$ cat config.mk
export PLATFORM = asap7
export DESIGN_NAME = sd_init_sequencer_flat
export DESIGN_NICKNAME = d
export VERILOG_FILES = /design/src/rtl/sd_init_sequencer_if.sv /design/src/rtl/sd_init_sequencer.sv /design/src/flat_wrapper.sv
export SDC_FILE = /design/constraint.sdc
export NUM_CORES = 1
export LEC_CHECK = 0
export CORE_MARGIN = 2
export CORE_UTILIZATION = 60
export CORNER = BC
export CTS_CLUSTER_DIAMETER = 20
export DETAILED_ROUTE_END_ITERATION = 8
export DONT_BUFFER_PORTS = 1
export GPL_TIMING_DRIVEN = 0
export PLACE_DENSITY = 0.84
export REMOVE_ABC_BUFFERS = 1
export SLEW_MARGIN = 20
export SYNTH_ARGS = -nofsm -noshare
export SYNTH_HDL_FRONTEND = slang
export SYNTH_SLANG_ARGS = --single-unit
$ cat constraint.sdc
# times in ps, capacitances in fF
create_clock -name clk -period 550 [get_ports clk]
set_input_delay 27.5 -clock clk [delete_from_list [all_inputs] [get_ports clk]]
set_output_delay 27.5 -clock clk [all_outputs]
set_load 0.5 [all_outputs]
$ cat src/rtl/sd_init_sequencer_if.sv
// Command bus between the SD init sequencer (master) and the single-command
// SPI engine (slave) that actually shifts the command and response bits.
interface sd_init_sequencer_if;
    logic        cmd_start;
    logic [5:0]  cmd_index;
    logic [31:0] cmd_arg;
    logic [6:0]  cmd_crc;
    logic        cmd_long;
    logic        cmd_done;
    logic        cmd_timeout;
    logic [39:0] cmd_response;

    modport master (
        output cmd_start,
        output cmd_index,
        output cmd_arg,
        output cmd_crc,
        output cmd_long,
        input  cmd_done,
        input  cmd_timeout,
        input  cmd_response
    );

    modport slave (
        input  cmd_start,
        input  cmd_index,
        input  cmd_arg,
        input  cmd_crc,
        input  cmd_long,
        output cmd_done,
        output cmd_timeout,
        output cmd_response
    );
endinterface

$ cat src/rtl/sd_init_sequencer.sv
// SPI-mode SD card power-up sequencer: walks the command engine through CMD0,
// CMD8, the CMD55/ACMD41 polling loop, CMD58 and CMD16, then reports the result.
module sd_init_sequencer #(
    parameter int RETRY_LIMIT = 1000,
    parameter int RETRY_GAP   = 27000
) (
    input  logic                 clk,
    input  logic                 rst,
    input  logic                 init_start,
    sd_init_sequencer_if.master  cmd,
    output logic                 busy,
    output logic                 ready,
    output logic                 error,
    output logic [2:0]           error_code,
    output logic                 is_sdhc
);

    typedef enum logic [3:0] {
        IDLE,
        CMD0,
        W0,
        CMD8,
        W8,
        CMD55,
        W55,
        CMD41,
        W41,
        GAP,
        CMD58,
        W58,
        CMD16,
        W16,
        DONE,
        FAIL
    } state_t;

    typedef struct packed {
        logic [5:0]  index;
        logic [31:0] arg;
        logic [6:0]  crc;
        logic        long_rsp;
    } cmd_fields_t;

    localparam logic [15:0] RETRY_LIMIT_W = 16'(RETRY_LIMIT);
    localparam logic [31:0] GAP_LAST      = 32'(RETRY_GAP - 1);

    localparam logic [2:0] ERR_CMD0    = 3'd1;
    localparam logic [2:0] ERR_CMD8    = 3'd2;
    localparam logic [2:0] ERR_ACMD41  = 3'd3;
    localparam logic [2:0] ERR_CMD58   = 3'd4;
    localparam logic [2:0] ERR_TIMEOUT = 3'd5;
    localparam logic [2:0] ERR_CMD16   = 3'd6;

    state_t      state;
    logic        v2;
    logic [15:0] retry_cnt;
    logic [31:0] gap_cnt;
    cmd_fields_t fields_q;
    logic        start_q;

    logic [7:0]  r1_short;
    logic [7:0]  r1_long;
    logic [15:0] retry_inc;
    logic        unused_rsp;

    // Command field table; ACMD41 advertises HCS only to cards that passed CMD8.
    function automatic cmd_fields_t fields_for(state_t s, logic card_v2);
        cmd_fields_t f;
        f = '0;
        case (s)
            CMD0: begin
                f.index    = 6'd0;
                f.arg      = 32'h0000_0000;
                f.crc      = 7'h4A;
                f.long_rsp = 1'b0;
            end
            CMD8: begin
                f.index    = 6'd8;
                f.arg      = 32'h0000_01AA;
                f.crc      = 7'h43;
                f.long_rsp = 1'b1;
            end
            CMD55: begin
                f.index    = 6'd55;
                f.arg      = 32'h0000_0000;
                f.crc      = 7'h7F;
                f.long_rsp = 1'b0;
            end
            CMD41: begin
                f.index    = 6'd41;
                f.arg      = card_v2 ? 32'h4000_0000 : 32'h0000_0000;
                f.crc      = 7'h7F;
                f.long_rsp = 1'b0;
            end
            CMD58: begin
                f.index    = 6'd58;
                f.arg      = 32'h0000_0000;
                f.crc      = 7'h7F;
                f.long_rsp = 1'b1;
            end
            CMD16: begin
                f.index    = 6'd16;
                f.arg      = 32'h0000_0200;
                f.crc      = 7'h7F;
                f.long_rsp = 1'b0;
            end
            default: f = '0;
        endcase
        return f;
    endfunction

    assign r1_short  = cmd.cmd_response[7:0];
    assign r1_long   = cmd.cmd_response[39:32];
    assign retry_inc = retry_cnt + 16'd1;

    // OCR/echo bits the sequencer has no use for.
    assign unused_rsp = ^{cmd.cmd_response[31], cmd.cmd_response[29:12]};

    assign cmd.cmd_start = start_q;
    assign cmd.cmd_index = fields_q.index;
    assign cmd.cmd_arg   = fields_q.arg;
    assign cmd.cmd_crc   = fields_q.crc;
    assign cmd.cmd_long  = fields_q.long_rsp;

    // Single registered FSM: every transition into a CMDx state loads the
    // command fields and raises cmd_start for exactly that one cycle.
    always_ff @(posedge clk) begin
        if (rst) begin
            state      <= IDLE;
            v2         <= 1'b0;
            retry_cnt  <= '0;
            gap_cnt    <= '0;
            fields_q   <= '0;
            start_q    <= 1'b0;
            busy       <= 1'b0;
            ready      <= 1'b0;
            error      <= 1'b0;
            error_code <= '0;
            is_sdhc    <= 1'b0;
        end else begin
            start_q <= 1'b0;
            case (state)
                IDLE, DONE, FAIL: begin
                    if (init_start) begin
                        ready      <= 1'b0;
                        error      <= 1'b0;
                        error_code <= '0;
                        is_sdhc    <= 1'b0;
                        retry_cnt  <= '0;
                        v2         <= 1'b0;
                        busy       <= 1'b1;
                        state      <= CMD0;
                        fields_q   <= fields_for(CMD0, 1'b0);
                        start_q    <= 1'b1;
                    end
                end
                CMD0:  state <= W0;
                CMD8:  state <= W8;
                CMD55: state <= W55;
                CMD41: state <= W41;
                CMD58: state <= W58;
                CMD16: state <= W16;
                GAP: begin
                    if (gap_cnt == GAP_LAST) begin
                        gap_cnt  <= '0;
                        state    <= CMD55;
                        fields_q <= fields_for(CMD55, v2);
                        start_q  <= 1'b1;
                    end else begin
                        gap_cnt <= gap_cnt + 32'd1;
                    end
                end
                W0, W8, W55, W41, W58, W16: begin
                    if (cmd.cmd_done) begin
                        if (cmd.cmd_timeout) begin
                            state      <= FAIL;
                            busy       <= 1'b0;
                            error      <= 1'b1;
                            error_code <= ERR_TIMEOUT;
                        end else begin
                            case (state)
                                W0: begin
                                    if (r1_short == 8'h01) begin
                                        state    <= CMD8;
                                        fields_q <= fields_for(CMD8, v2);
                                        start_q  <= 1'b1;
                                    end else begin
                                        state      <= FAIL;
                                        busy       <= 1'b0;
                                        error      <= 1'b1;
                                        error_code <= ERR_CMD0;
                                    end
                                end
                                W8: begin
                                    // Illegal-command on CMD8 marks a v1 card, not a failure.
                                    if (r1_long[2]) begin
                                        v2       <= 1'b0;
                                        state    <= CMD55;
                                        fields_q <= fields_for(CMD55, 1'b0);
                                        start_q  <= 1'b1;
                                    end else if (r1_long == 8'h01 &&
                                                 cmd.cmd_response[11:0] == 12'h1AA) begin
                                        v2       <= 1'b1;
                                        state    <= CMD55;
                                        fields_q <= fields_for(CMD55, 1'b1);
                                        start_q  <= 1'b1;
                                    end else begin
                                        state      <= FAIL;
                                        busy       <= 1'b0;
                                        error      <= 1'b1;
                                        error_code <= ERR_CMD8;
                                    end
                                end
                                W55: begin
                                    if (r1_short[7:1] != 7'd0) begin
                                        state      <= FAIL;
                                        busy       <= 1'b0;
                                        error      <= 1'b1;
                                        error_code <= ERR_ACMD41;
                                    end else begin
                                        state    <= CMD41;
                                        fields_q <= fields_for(CMD41, v2);
                                        start_q  <= 1'b1;
                                    end
                                end
                                W41: begin
                                    if (r1_short == 8'h00) begin
                                        state    <= v2 ? CMD58 : CMD16;
                                        fields_q <= fields_for(v2 ? CMD58 : CMD16, v2);
                                        start_q  <= 1'b1;
                                    end else if (r1_short == 8'h01) begin
                                        retry_cnt <= retry_inc;
                                        if (retry_inc == RETRY_LIMIT_W) begin
                                            state      <= FAIL;
                                            busy       <= 1'b0;
                                            error      <= 1'b1;
                                            error_code <= ERR_ACMD41;
                                        end else begin
                                            state   <= GAP;
                                            gap_cnt <= '0;
                                        end
                                    end else begin
                                        state      <= FAIL;
                                        busy       <= 1'b0;
                                        error      <= 1'b1;
                                        error_code <= ERR_ACMD41;
                                    end
                                end
                                W58: begin
                                    if (r1_long != 8'h00) begin
                                        state      <= FAIL;
                                        busy       <= 1'b0;
                                        error      <= 1'b1;
                                        error_code <= ERR_CMD58;
                                    end else begin
                                        // High-capacity cards are block addressed already; skip CMD16.
                                        is_sdhc <= cmd.cmd_response[30];
                                        if (cmd.cmd_response[30]) begin
                                            state <= DONE;
                                            busy  <= 1'b0;
                                            ready <= 1'b1;
                                        end else begin
                                            state    <= CMD16;
                                            fields_q <= fields_for(CMD16, v2);
                                            start_q  <= 1'b1;
                                        end
                                    end
                                end
                                W16: begin
                                    if (r1_short == 8'h00) begin
                                        state <= DONE;
                                        busy  <= 1'b0;
                                        ready <= 1'b1;
                                    end else begin
                                        state      <= FAIL;
                                        busy       <= 1'b0;
                                        error      <= 1'b1;
                                        error_code <= ERR_CMD16;
                                    end
                                end
                                default: state <= state;
                            endcase
                        end
                    end
                end
                default: state <= IDLE;
            endcase
        end
    end

endmodule

$ cat src/flat_wrapper.sv
// flat-port wrapper written by rule: the top's interface ports become plain ports
module sd_init_sequencer_flat 
#(
    parameter int RETRY_LIMIT = 1000,
    parameter int RETRY_GAP   = 27000
)
  (clk, rst, init_start, busy, ready, error, error_code, is_sdhc, cmd_cmd_start, cmd_cmd_index, cmd_cmd_arg, cmd_cmd_crc, cmd_cmd_long, cmd_cmd_done, cmd_cmd_timeout, cmd_cmd_response);
  sd_init_sequencer_if cmd_i ();
  input  logic clk;
  input  logic rst;
  input  logic init_start;
  output logic busy;
  output logic ready;
  output logic error;
  output logic [2:0] error_code;
  output logic is_sdhc;
  output wire logic [$bits(cmd_i.cmd_start)-1:0] cmd_cmd_start;
  output wire logic [$bits(cmd_i.cmd_index)-1:0] cmd_cmd_index;
  output wire logic [$bits(cmd_i.cmd_arg)-1:0] cmd_cmd_arg;
  output wire logic [$bits(cmd_i.cmd_crc)-1:0] cmd_cmd_crc;
  output wire logic [$bits(cmd_i.cmd_long)-1:0] cmd_cmd_long;
  input wire logic [$bits(cmd_i.cmd_done)-1:0] cmd_cmd_done;
  input wire logic [$bits(cmd_i.cmd_timeout)-1:0] cmd_cmd_timeout;
  input wire logic [$bits(cmd_i.cmd_response)-1:0] cmd_cmd_response;
  assign cmd_cmd_start = cmd_i.cmd_start;
  assign cmd_cmd_index = cmd_i.cmd_index;
  assign cmd_cmd_arg = cmd_i.cmd_arg;
  assign cmd_cmd_crc = cmd_i.cmd_crc;
  assign cmd_cmd_long = cmd_i.cmd_long;
  assign cmd_i.cmd_done = cmd_cmd_done;
  assign cmd_i.cmd_timeout = cmd_cmd_timeout;
  assign cmd_i.cmd_response = cmd_cmd_response;
  sd_init_sequencer #(.RETRY_LIMIT(RETRY_LIMIT), .RETRY_GAP(RETRY_GAP)) u_core (.clk(clk), .rst(rst), .init_start(init_start), .cmd(cmd_i), .busy(busy), .ready(ready), .error(error), .error_code(error_code), .is_sdhc(is_sdhc));
endmodule
# Word level (Yosys, flattened, before mapping)
# Cells that the tools add are included.
[word_totals]
regBits = 107
elab_cells = 213
output_inout_bits = 54
[op_classes]
n_addsub = 2
eq_ne = 58
reduce_logical = 19
muxes = 120
[op_table]
columns = ["operator", "count"]
rows = [
  ["$mux W46", 11],
  ["$pmux W46 S6", 1],
  ["$pmux W46 S5", 1],
  ["$mux W32", 7],
  ["$pmux W46 S3", 1],
  ["$mux W16", 6],
  ["$pmux W32 S2", 1],
  ["$mux W1", 50],
  ["$mux W3", 15],
  ["$eq A4 B4 Y1 const B", 10],
  ["$mux W4", 10],
  ["$pmux W4 S9", 1],
  ["$add A32 B1 Y32 const B", 1],
  ["$eq A32 B15 Y1 const B", 1],
  ["$pmux W16 S2", 1],
  ["$mux W31", 1],
  ["$eq A4 B3 Y1 const B", 6],
  ["$pmux W4 S6", 1],
  ["$reduce_and A12 Y1", 2],
  ["$ne A4 B4 Y1 const B", 5],
  ["$pmux W3 S6", 1],
  ["$add A16 B1 Y16 const B", 1],
  ["$eq A16 B10 Y1 const B", 1],
  ["$eq A8 B1 Y1 const B", 2],
  ["other kinds (33)", 62],
]

# Longest topological paths before layout
# Gate-level depths: netlist of the first run.
[logic_depth]
ltp_word = 9
ltp_mapped = 10
ltp_nobuf = 7

# Least setup slack after synthesis of the first run
# No wires, ideal clock.
[synth_timing]
path_type = "flip-flop to flip-flop"
startpoint = "register u_core.retry_cnt[1]"
endpoint = "register u_core.gap_cnt[19]"
arrival_time_ps = 255.0
stages_incl_launch_ff = 9
period_less_slack_ps = 269.7
path_buffers = 1
t_required_ps = 535.3
slack_ps = 280.3
cell_sequence = "DFFHQNx1 OR5x1 OR3x1 AO32x2 NAND3x2 AOI21x1 BUFx3 OR4x1 AOI21x1"
[synth_between]
elab_chain_cells = 4
[synth_lines]
columns = ["element", "line", "text"]
rows = [
  ["start, declared", "sd_init_sequencer.sv:56", "logic [15:0] retry_cnt;"],
  ["start signal, assigned", "sd_init_sequencer.sv:232", "retry_cnt <= retry_inc;"],
  ["$add A16 B1 Y16", "sd_init_sequencer.sv:114", "assign retry_inc = retry_cnt + 16'd1;"],
  ["$eq A16 B10 Y1", "sd_init_sequencer.sv:233", "if (retry_inc == RETRY_LIMIT_W) begin"],
  ["$ne A2 B2 Y1 (no line)", "-", ""],
  ["$reduce_and A7 Y1 (no line)", "-", ""],
  ["end signal, assigned", "sd_init_sequencer.sv:170", "gap_cnt <= gap_cnt + 32'd1;"],
  ["end, declared", "sd_init_sequencer.sv:57", "logic [31:0] gap_cnt;"],
]
# Every way passes these cells.
# A chain may end at the register's enable or synchronous reset.

# Worst setup path in the final report of the first run
[layout_timing]
startpoint = "register u_core.state[1]"
endpoint = "register u_core.retry_cnt[15]"
[layout_between]
elab_chain_cells = 4
elab_cells_between_ends = 20
cone_classes = "eq/ne (14); mux (1); reduce/logical (5)"
[layout_lines]
columns = ["element", "line", "text"]
rows = [
  ["start, declared", "sd_init_sequencer.sv:54", "state_t state;"],
  ["start signal, assigned", "sd_init_sequencer.sv:228", "state <= v2 ? CMD58 : CMD16;"],
  ["$eq A4 B2 Y1, or another cell as far along", "sd_init_sequencer.sv:142", "case (state)"],
  ["$reduce_or A6 Y1 or $reduce_or A3 Y1 (tied branches)", "sd_init_sequencer.sv:142", ""],
  ["$ne A2 B1 Y1 (no line), or another cell as far along", "-", ""],
  ["$reduce_and A7 Y1 (no line)", "-", ""],
]
# Several ways; a longest one is shown, not always the timed one.

==> metrics, run 1 <==
commonest non-fill, non-tap cell in the layout=DFFHQNx1; gr busiest metal=M2; top post-synthesis cells by area=DFFHQNx1 (29%), OR3x1 (6.5%), BUFx2 (6.3%); Clock Path Buffers=2; worst skew pair latency=48 ps; Max VDD drop=0.003699 V; worst hold path class=in -> reg; Fmax=2.414 GHz; global-route wire length before repair=2481 um; Post-synth ARST share=0%; GRT Overall Usage=8.108%; Fin Setup TNS=0 ps; M4 usage=3.332%; Die Area=229.5 um2; Worst Clk Skew=2.932 ps; root buffer cell=BUFx4; drt initial violations=191; number of inserted diodes=0; Worst-Margin Slew=143.7 ps; post-synth top area share=29.33%; crit share post-route=75.32%; M2 Use GR=18.50%; leakage=43.95 nW; critical path required time=584 ps; clk slew on worst S/H paths=17 ps; CTS buffer count=9; ys flop type=DFFHQNx1; drt first pass iters=4; biggest area consumer among synthesized cells=DFFHQNx1; Cells after Synth=630; share of layout cells above drive strength 1=20.30%; DR vias/cell=8.286; slowest CP cell=DFFHQNx1; DIE HEIGHT=15.15 um; Top Family by Delay on Critical Path=simple AND/OR/NAND/NOR gates; # rows=40; antenna-violating nets left=0; Slew Viols, Final=0; Setup CP Type=reg -> reg; most frequent cells in the layout=DFFHQNx1 (75), INVx1 (62), OR3x1 (55); max_slew headroom=55.08%; GRT M3 Usage=15.55%; CTS Sinks=75; initial core utilization=62.38%; yosys warns=1; RSZ-0062 raised after global routing=false; core area=119.6 um2; H-tree depth=3; critical-path cell list=INVx1 > NOR3x1 > OR3x1 > AOI221x1 > NAND2x1 > OR5x1 > AOI21x1; I/O pins=99; DRC violations left=0; Placement Cell Area=72.83 um2; vias=5,684; Buf/Inv on CP=1; largest net degree at the start of global routing=29; PD cells=11,120 nW/um2; fin area=74.94 um2; Synth Register Bits=75; CTS tree=done; final setup fails=0; Congestion Overflow GR=0; CP startpoint kind=register; final number of hold-violating endpoints=0; Crit. End Element=register; CP Data Arrival Time=449 ps; Synth Cell Area=74.58 um2; vias in the first global route=5,026; Area growth syn-to-layout=0.4884%; status=completed; Port Buf Inserts=0; max cap viols=0; Die Wd=15.15 um; wirelength, routed=1556 um; Syn Area/Cell=0.1184 um2; dpl hpwl=1139 um; Synth cell types=38; fillcell total=623; WL/cell=2.268 um; Seq/Total Area, Yosys=29.33%; worst-path maximum fanout=19; nets@finish=647; final worst path period need=414.2 ps; Final Wtd Congestion=0.5472; slowest stage delay, CP=81 ps
state kept, by name, summed over array words and instances, names as in the netlist:
name                  count
u_core.error_code         3
u_core.gap_cnt           32
u_core.cmd.cmd_long       1
u_core.cmd.cmd_index      6
u_core.cmd.cmd_start      1
u_core.state              4
u_core.v2                 1
u_core.cmd.cmd_crc        4
u_core.retry_cnt         16
u_core.is_sdhc            1
u_core.ready              1
u_core.busy               1
u_core.error              1
u_core.cmd.cmd_arg        3
metrics by stage:
stage	instances	setup slack [ps]	hold WS [ps]	util [%]	total power, mW
after global routing	686	123.4	2.208	62.68	0.8591
after detailed placement	664	147.1	26.12	60.91	0.6983
final	686	135.8	4.066	62.68	0.8330
after global placement	662	126.2	25.90	60.62	0.6880
after floorplan	582	169.6	22.23	-	0.6438
after CTS	686	145.1	2.562	62.68	0.8304
Yosys cell counts (all sizes together), types with 5 or more instances:
cell / instances
AOI221: 9
AO32: 5
NAND2: 28
INV: 62
AND2: 21
OR4: 22
OA21: 29
DFFHQN: 75
NAND3: 5
OR3: 55
AO21: 37
AND4: 21
AND3: 34
OR2: 17
BUF: 72
AOI21: 18
NOR2: 26
NOR3: 5
OAI21: 24
AOI211: 12
AND5: 12
OA211: 19
OR5: 7
worst reg2reg max path, stage delays in order, from the launching register on:
cell and delay [ps]:
DFFHQNx1 81, INVx1 67, NOR3x1 30, OR3x1 67
AOI221x1 70, NAND2x1 37, OR5x1 39, AOI21x1 10
layer usage:
metal / up-vias / wire length (um)
M7: - / 0
M1: 2152 / -
M4: 73 / 203
M3: 415 / 743
M2: 3044 / 559
M5: 0 / 50
M6: 0 / 0
worst paths after layout:
path	slack, ps	end	cells after the start	start
max	136	u_core.retry_cnt[15]	7	u_core.state[1]
min	4	u_core.ready	2	cmd_cmd_response[30]
max reg2reg	136	u_core.retry_cnt[15]	7	u_core.state[1]
min reg2reg	39	u_core.gap_cnt[6]	1	u_core.gap_cnt[6]
layout make-up:
cell class / count / area [um2] / share of cell area, %
clock inverter: 1 / 0.07290 / 0.09728
sequential: 75 / 21.87 / 29.18
tap: 80 / 2.333 / 3.113
inverter: 62 / 2.712 / 3.619
tie: 25 / 1.094 / 1.459
clock buffer: 14 / 1.531 / 2.043
multi-input combinational: 420 / 44.47 / 59.34
timing repair buffer: 9 / 0.8602 / 1.148
where the power goes:
part	internal, mW	switching (mW)
clock	0.0654	0.0695
sequential	0.252	0.0393
combinational	0.176	0.231
total	0.493	0.340
cells by family (layout without fill, tap and decap cells):
logic type / count (synthesis) / after routing / share of synthesized area, %
AOI/OAI and AO/OA: 163 / 163 / 26.33
xor gates and xnor gates: 4 / 4 / 0.8602
DFF: 75 / 75 / 29.33
other: 1 / 25 / 0.05865
buffers and inverters: 134 / 86 / 10.99
and+or+nand+nor: 253 / 253 / 32.43
repair_timing:
action / 4_1_cts / 5_1_grt
setup buffers: 0 / 0
hold buffers: 7 / 0
hold endpoints to repair: 31 / 0
gates resized for setup: 0 / 0
Power figures use the tool's default switching activity.
==> run 2: changes to the inputs <==
==> constraint.sdc (replaced) <==
# times in ps, capacitances in fF
create_clock -name clk -period 390 [get_ports clk]
set_input_delay 19.5 -clock clk [delete_from_list [all_inputs] [get_ports clk]]
set_output_delay 19.5 -clock clk [all_outputs]
set_load 0.5 [all_outputs]
==> run 2 against run 1 <==
Net effect: die area did not move; routed wire length rose by 5.9%; first-iteration DRC count fell by 28%; fmax rose by 11%; global-route usage rose by 0.46 points; total power rose by 55%; sequential share of layout area fell by 1.7 points; via count rose by 6.3%; hold slack got worse by 2.7 ps; clock skew fell by 0.13 ps; register-to-register slack got worse by 120 ps; largest cell class unchanged.
==> metrics, run 2 (synthesis results as in run 1) <==
status=completed; commonest non-fill, non-tap cell in the layout=DFFHQNx1; worst-path maximum fanout=20 (+1); # rows=40 (unchanged); initial core utilization=62.38% (unchanged); vias in the first global route=5,402 (+7.5%); GRT Overall Usage=8.565% (+0.46 points); core area=119.6 um2 (unchanged); antenna-violating nets left=0 (unchanged); setup ws final=17.56 ps (-118.2 ps); HP Start=rst; wirelength, routed=1648 um (+5.9%); worst skew pair latency=48 ps (about the same); Fmax=2.685 GHz (+11%); H-tree depth=3 (unchanged); max cap viols=0 (unchanged); CP startpoint kind=register; final setup fails=0 (unchanged); Buf/Inv on CP=3 (+2); critical-path cell list=NAND2x1 > AO21x1 > AO32x1 > AND2x2 > AOI21x1 > BUFx6f > BUFx10 > OR3x1 > AOI221x1 > BUFx2; Area growth syn-to-layout=6.666%; Final Wtd Congestion=0.5472 (unchanged); M4 usage=3.230% (-0.10 points); root buffer cell=BUFx4; number of inserted diodes=0 (unchanged); fin cells=748 (+9.0%); Worst R2R End=u_core.gap_cnt[6]; M2 Use GR=18.99% (+0.49 points); Worst Hold End=u_core.cmd.cmd_crc[5]; clk slew on worst S/H paths=17 ps (about the same); crit share post-route=95.50% (+20 points); I/O pins=99 (unchanged); Largest register FFs=32 (unchanged); drt initial violations=138 (-28%); DIE HEIGHT=15.15 um (unchanged); max_slew headroom=60.98% (+5.9 points); CTS tree=done; DP Cell Count=664 (unchanged); vias=6,042 (+6.3%); Largest Register=u_core.gap_cnt; Slew Viols, Final=0 (unchanged); total power draw=1.295 mW (+55%); global-route wire length before repair=2622 um (+5.7%); Port Buf Inserts=0 (unchanged); drt first pass iters=3 (-1); hold path cells=4 (+2); Setup Slack @ Placement=-12.88 ps (-160.0 ps); Top Family by Delay on Critical Path=simple AND/OR/NAND/NOR gates; gr busiest metal=M2; Worst-Margin Slew=124.9 ps (-18.87 ps); Die Wd=15.15 um (unchanged); Worst Clk Skew=2.800 ps (-0.1321 ps); critical path required time=432 ps (-152 ps); Crit. End Element=register; reg2reg path depth=10 (+3); PD cells=16,280 nW/um2 (+46%); hold slack=1.335 ps (-2.732 ps); nets@finish=709 (+9.6%); RSZ-0062 raised after global routing=false; reg2reg setup slack=18 ps (-118 ps); slowest stage delay, CP=80 ps (about the same); WL/cell=2.203 um (-2.9%); DR vias/cell=8.078 (-2.5%); largest net degree at the start of global routing=26 (-10%); worst hold path class=in -> reg; DRC violations left=0 (unchanged); CTS Sinks=75 (unchanged); leakage=47.56 nW (+8.2%); Reg-to-Reg Start=u_core.state[3]; Die Area=229.5 um2 (unchanged); CP Data Arrival Time=415 ps (-34 ps); final number of hold-violating endpoints=0 (unchanged); Setup CP Type=reg -> reg; Max VDD drop=0.005610 V (+52%); final worst path period need=372.4 ps (-41.80 ps); Congestion Overflow GR=0 (unchanged); Clock Path Buffers=2 (unchanged); dpl hpwl=1139 um (unchanged); most frequent cells in the layout=DFFHQNx1 (73), BUFx2 (68), INVx1 (61); CTS buffer count=9 (unchanged); slowest CP cell=DFFHQNx1; share of layout cells above drive strength 1=28.14% (+7.8 points); GRT M3 Usage=17.06% (+1.5 points)
[run 2: layout make-up]
cell class | instances | area (um2)
tie | 25 | 1.094
timing repair buffer | 71 | 5.424
tap | 80 | 2.333
clock inverter | 1 | 0.07290
multi-input combinational | 420 | 44.47
fill | 583 | 40.01
clock buffer | 14 | 1.531
inverter | 62 | 2.726
sequential | 75 | 21.90
[run 2: worst register-to-register path: stages, from the launching register on]
cell and delay, ps:
DFFHQNx1 80, NAND2x1 66, AO21x1 33, AO32x1 36, AND2x2 21, AOI21x1 23
BUFx6f 26, BUFx10 26, OR3x1 28, AOI221x1 12, BUFx2 15
[run 2: worst max-delay path by stage]
stage / startpoint / endpoint / slack (ps) / depth (start not counted)
2_1_floorplan: u_core.state[1] / u_core.gap_cnt[21] / 10 / 7
3_3_place_gp: u_core.state[1] / u_core.gap_cnt[21] / -34 / 7
3_5_place_dp: u_core.state[1] / u_core.retry_cnt[15] / -13 / 7
4_1_cts: u_core.state[2] / u_core.retry_cnt[15] / 0.09 / 7
5_1_grt: u_core.state[3] / u_core.gap_cnt[6] / 9 / 10
6_report: u_core.state[3] / u_core.gap_cnt[6] / 18 / 10
[run 2: where the power goes]
group,internal [mW],leakage [nW],switching (mW)
Combinational,0.333,33.9,0.359
Sequential,0.356,12.4,0.0561
Clock,0.0923,1.22,0.0990
Total,0.781,47.6,0.514
[run 2: per-layer routing]
metal  wire length [um]  vias to the layer above
M7                    0                        -
M6                    0                        0
M5                   57                        0
M4                  226                       70
M3                  799                      511
M2                  564                     3185
M1                    -                     2276
[run 2: repair_timing]
item / 4_1_cts / 5_1_grt
pin swaps: 0 / 1
hold endpoints to repair: 35 / 0
hold buffers: 66 / 0
gates resized for setup: 1 / 2
setup endpoints to repair: 7 / 17
setup buffers: 0 / 3
[run 2: metrics by stage]
step	area, um2	utilization (%)	setup TNS [ps]
4_1_cts	79.26	66.29	0
6_report	79.55	66.54	0
3_3_place_gp	72.48	60.62	-488.7
3_5_place_dp	72.83	60.91	-58.23
5_1_grt	79.55	66.54	0
2_1_floorplan	70.14	-	0
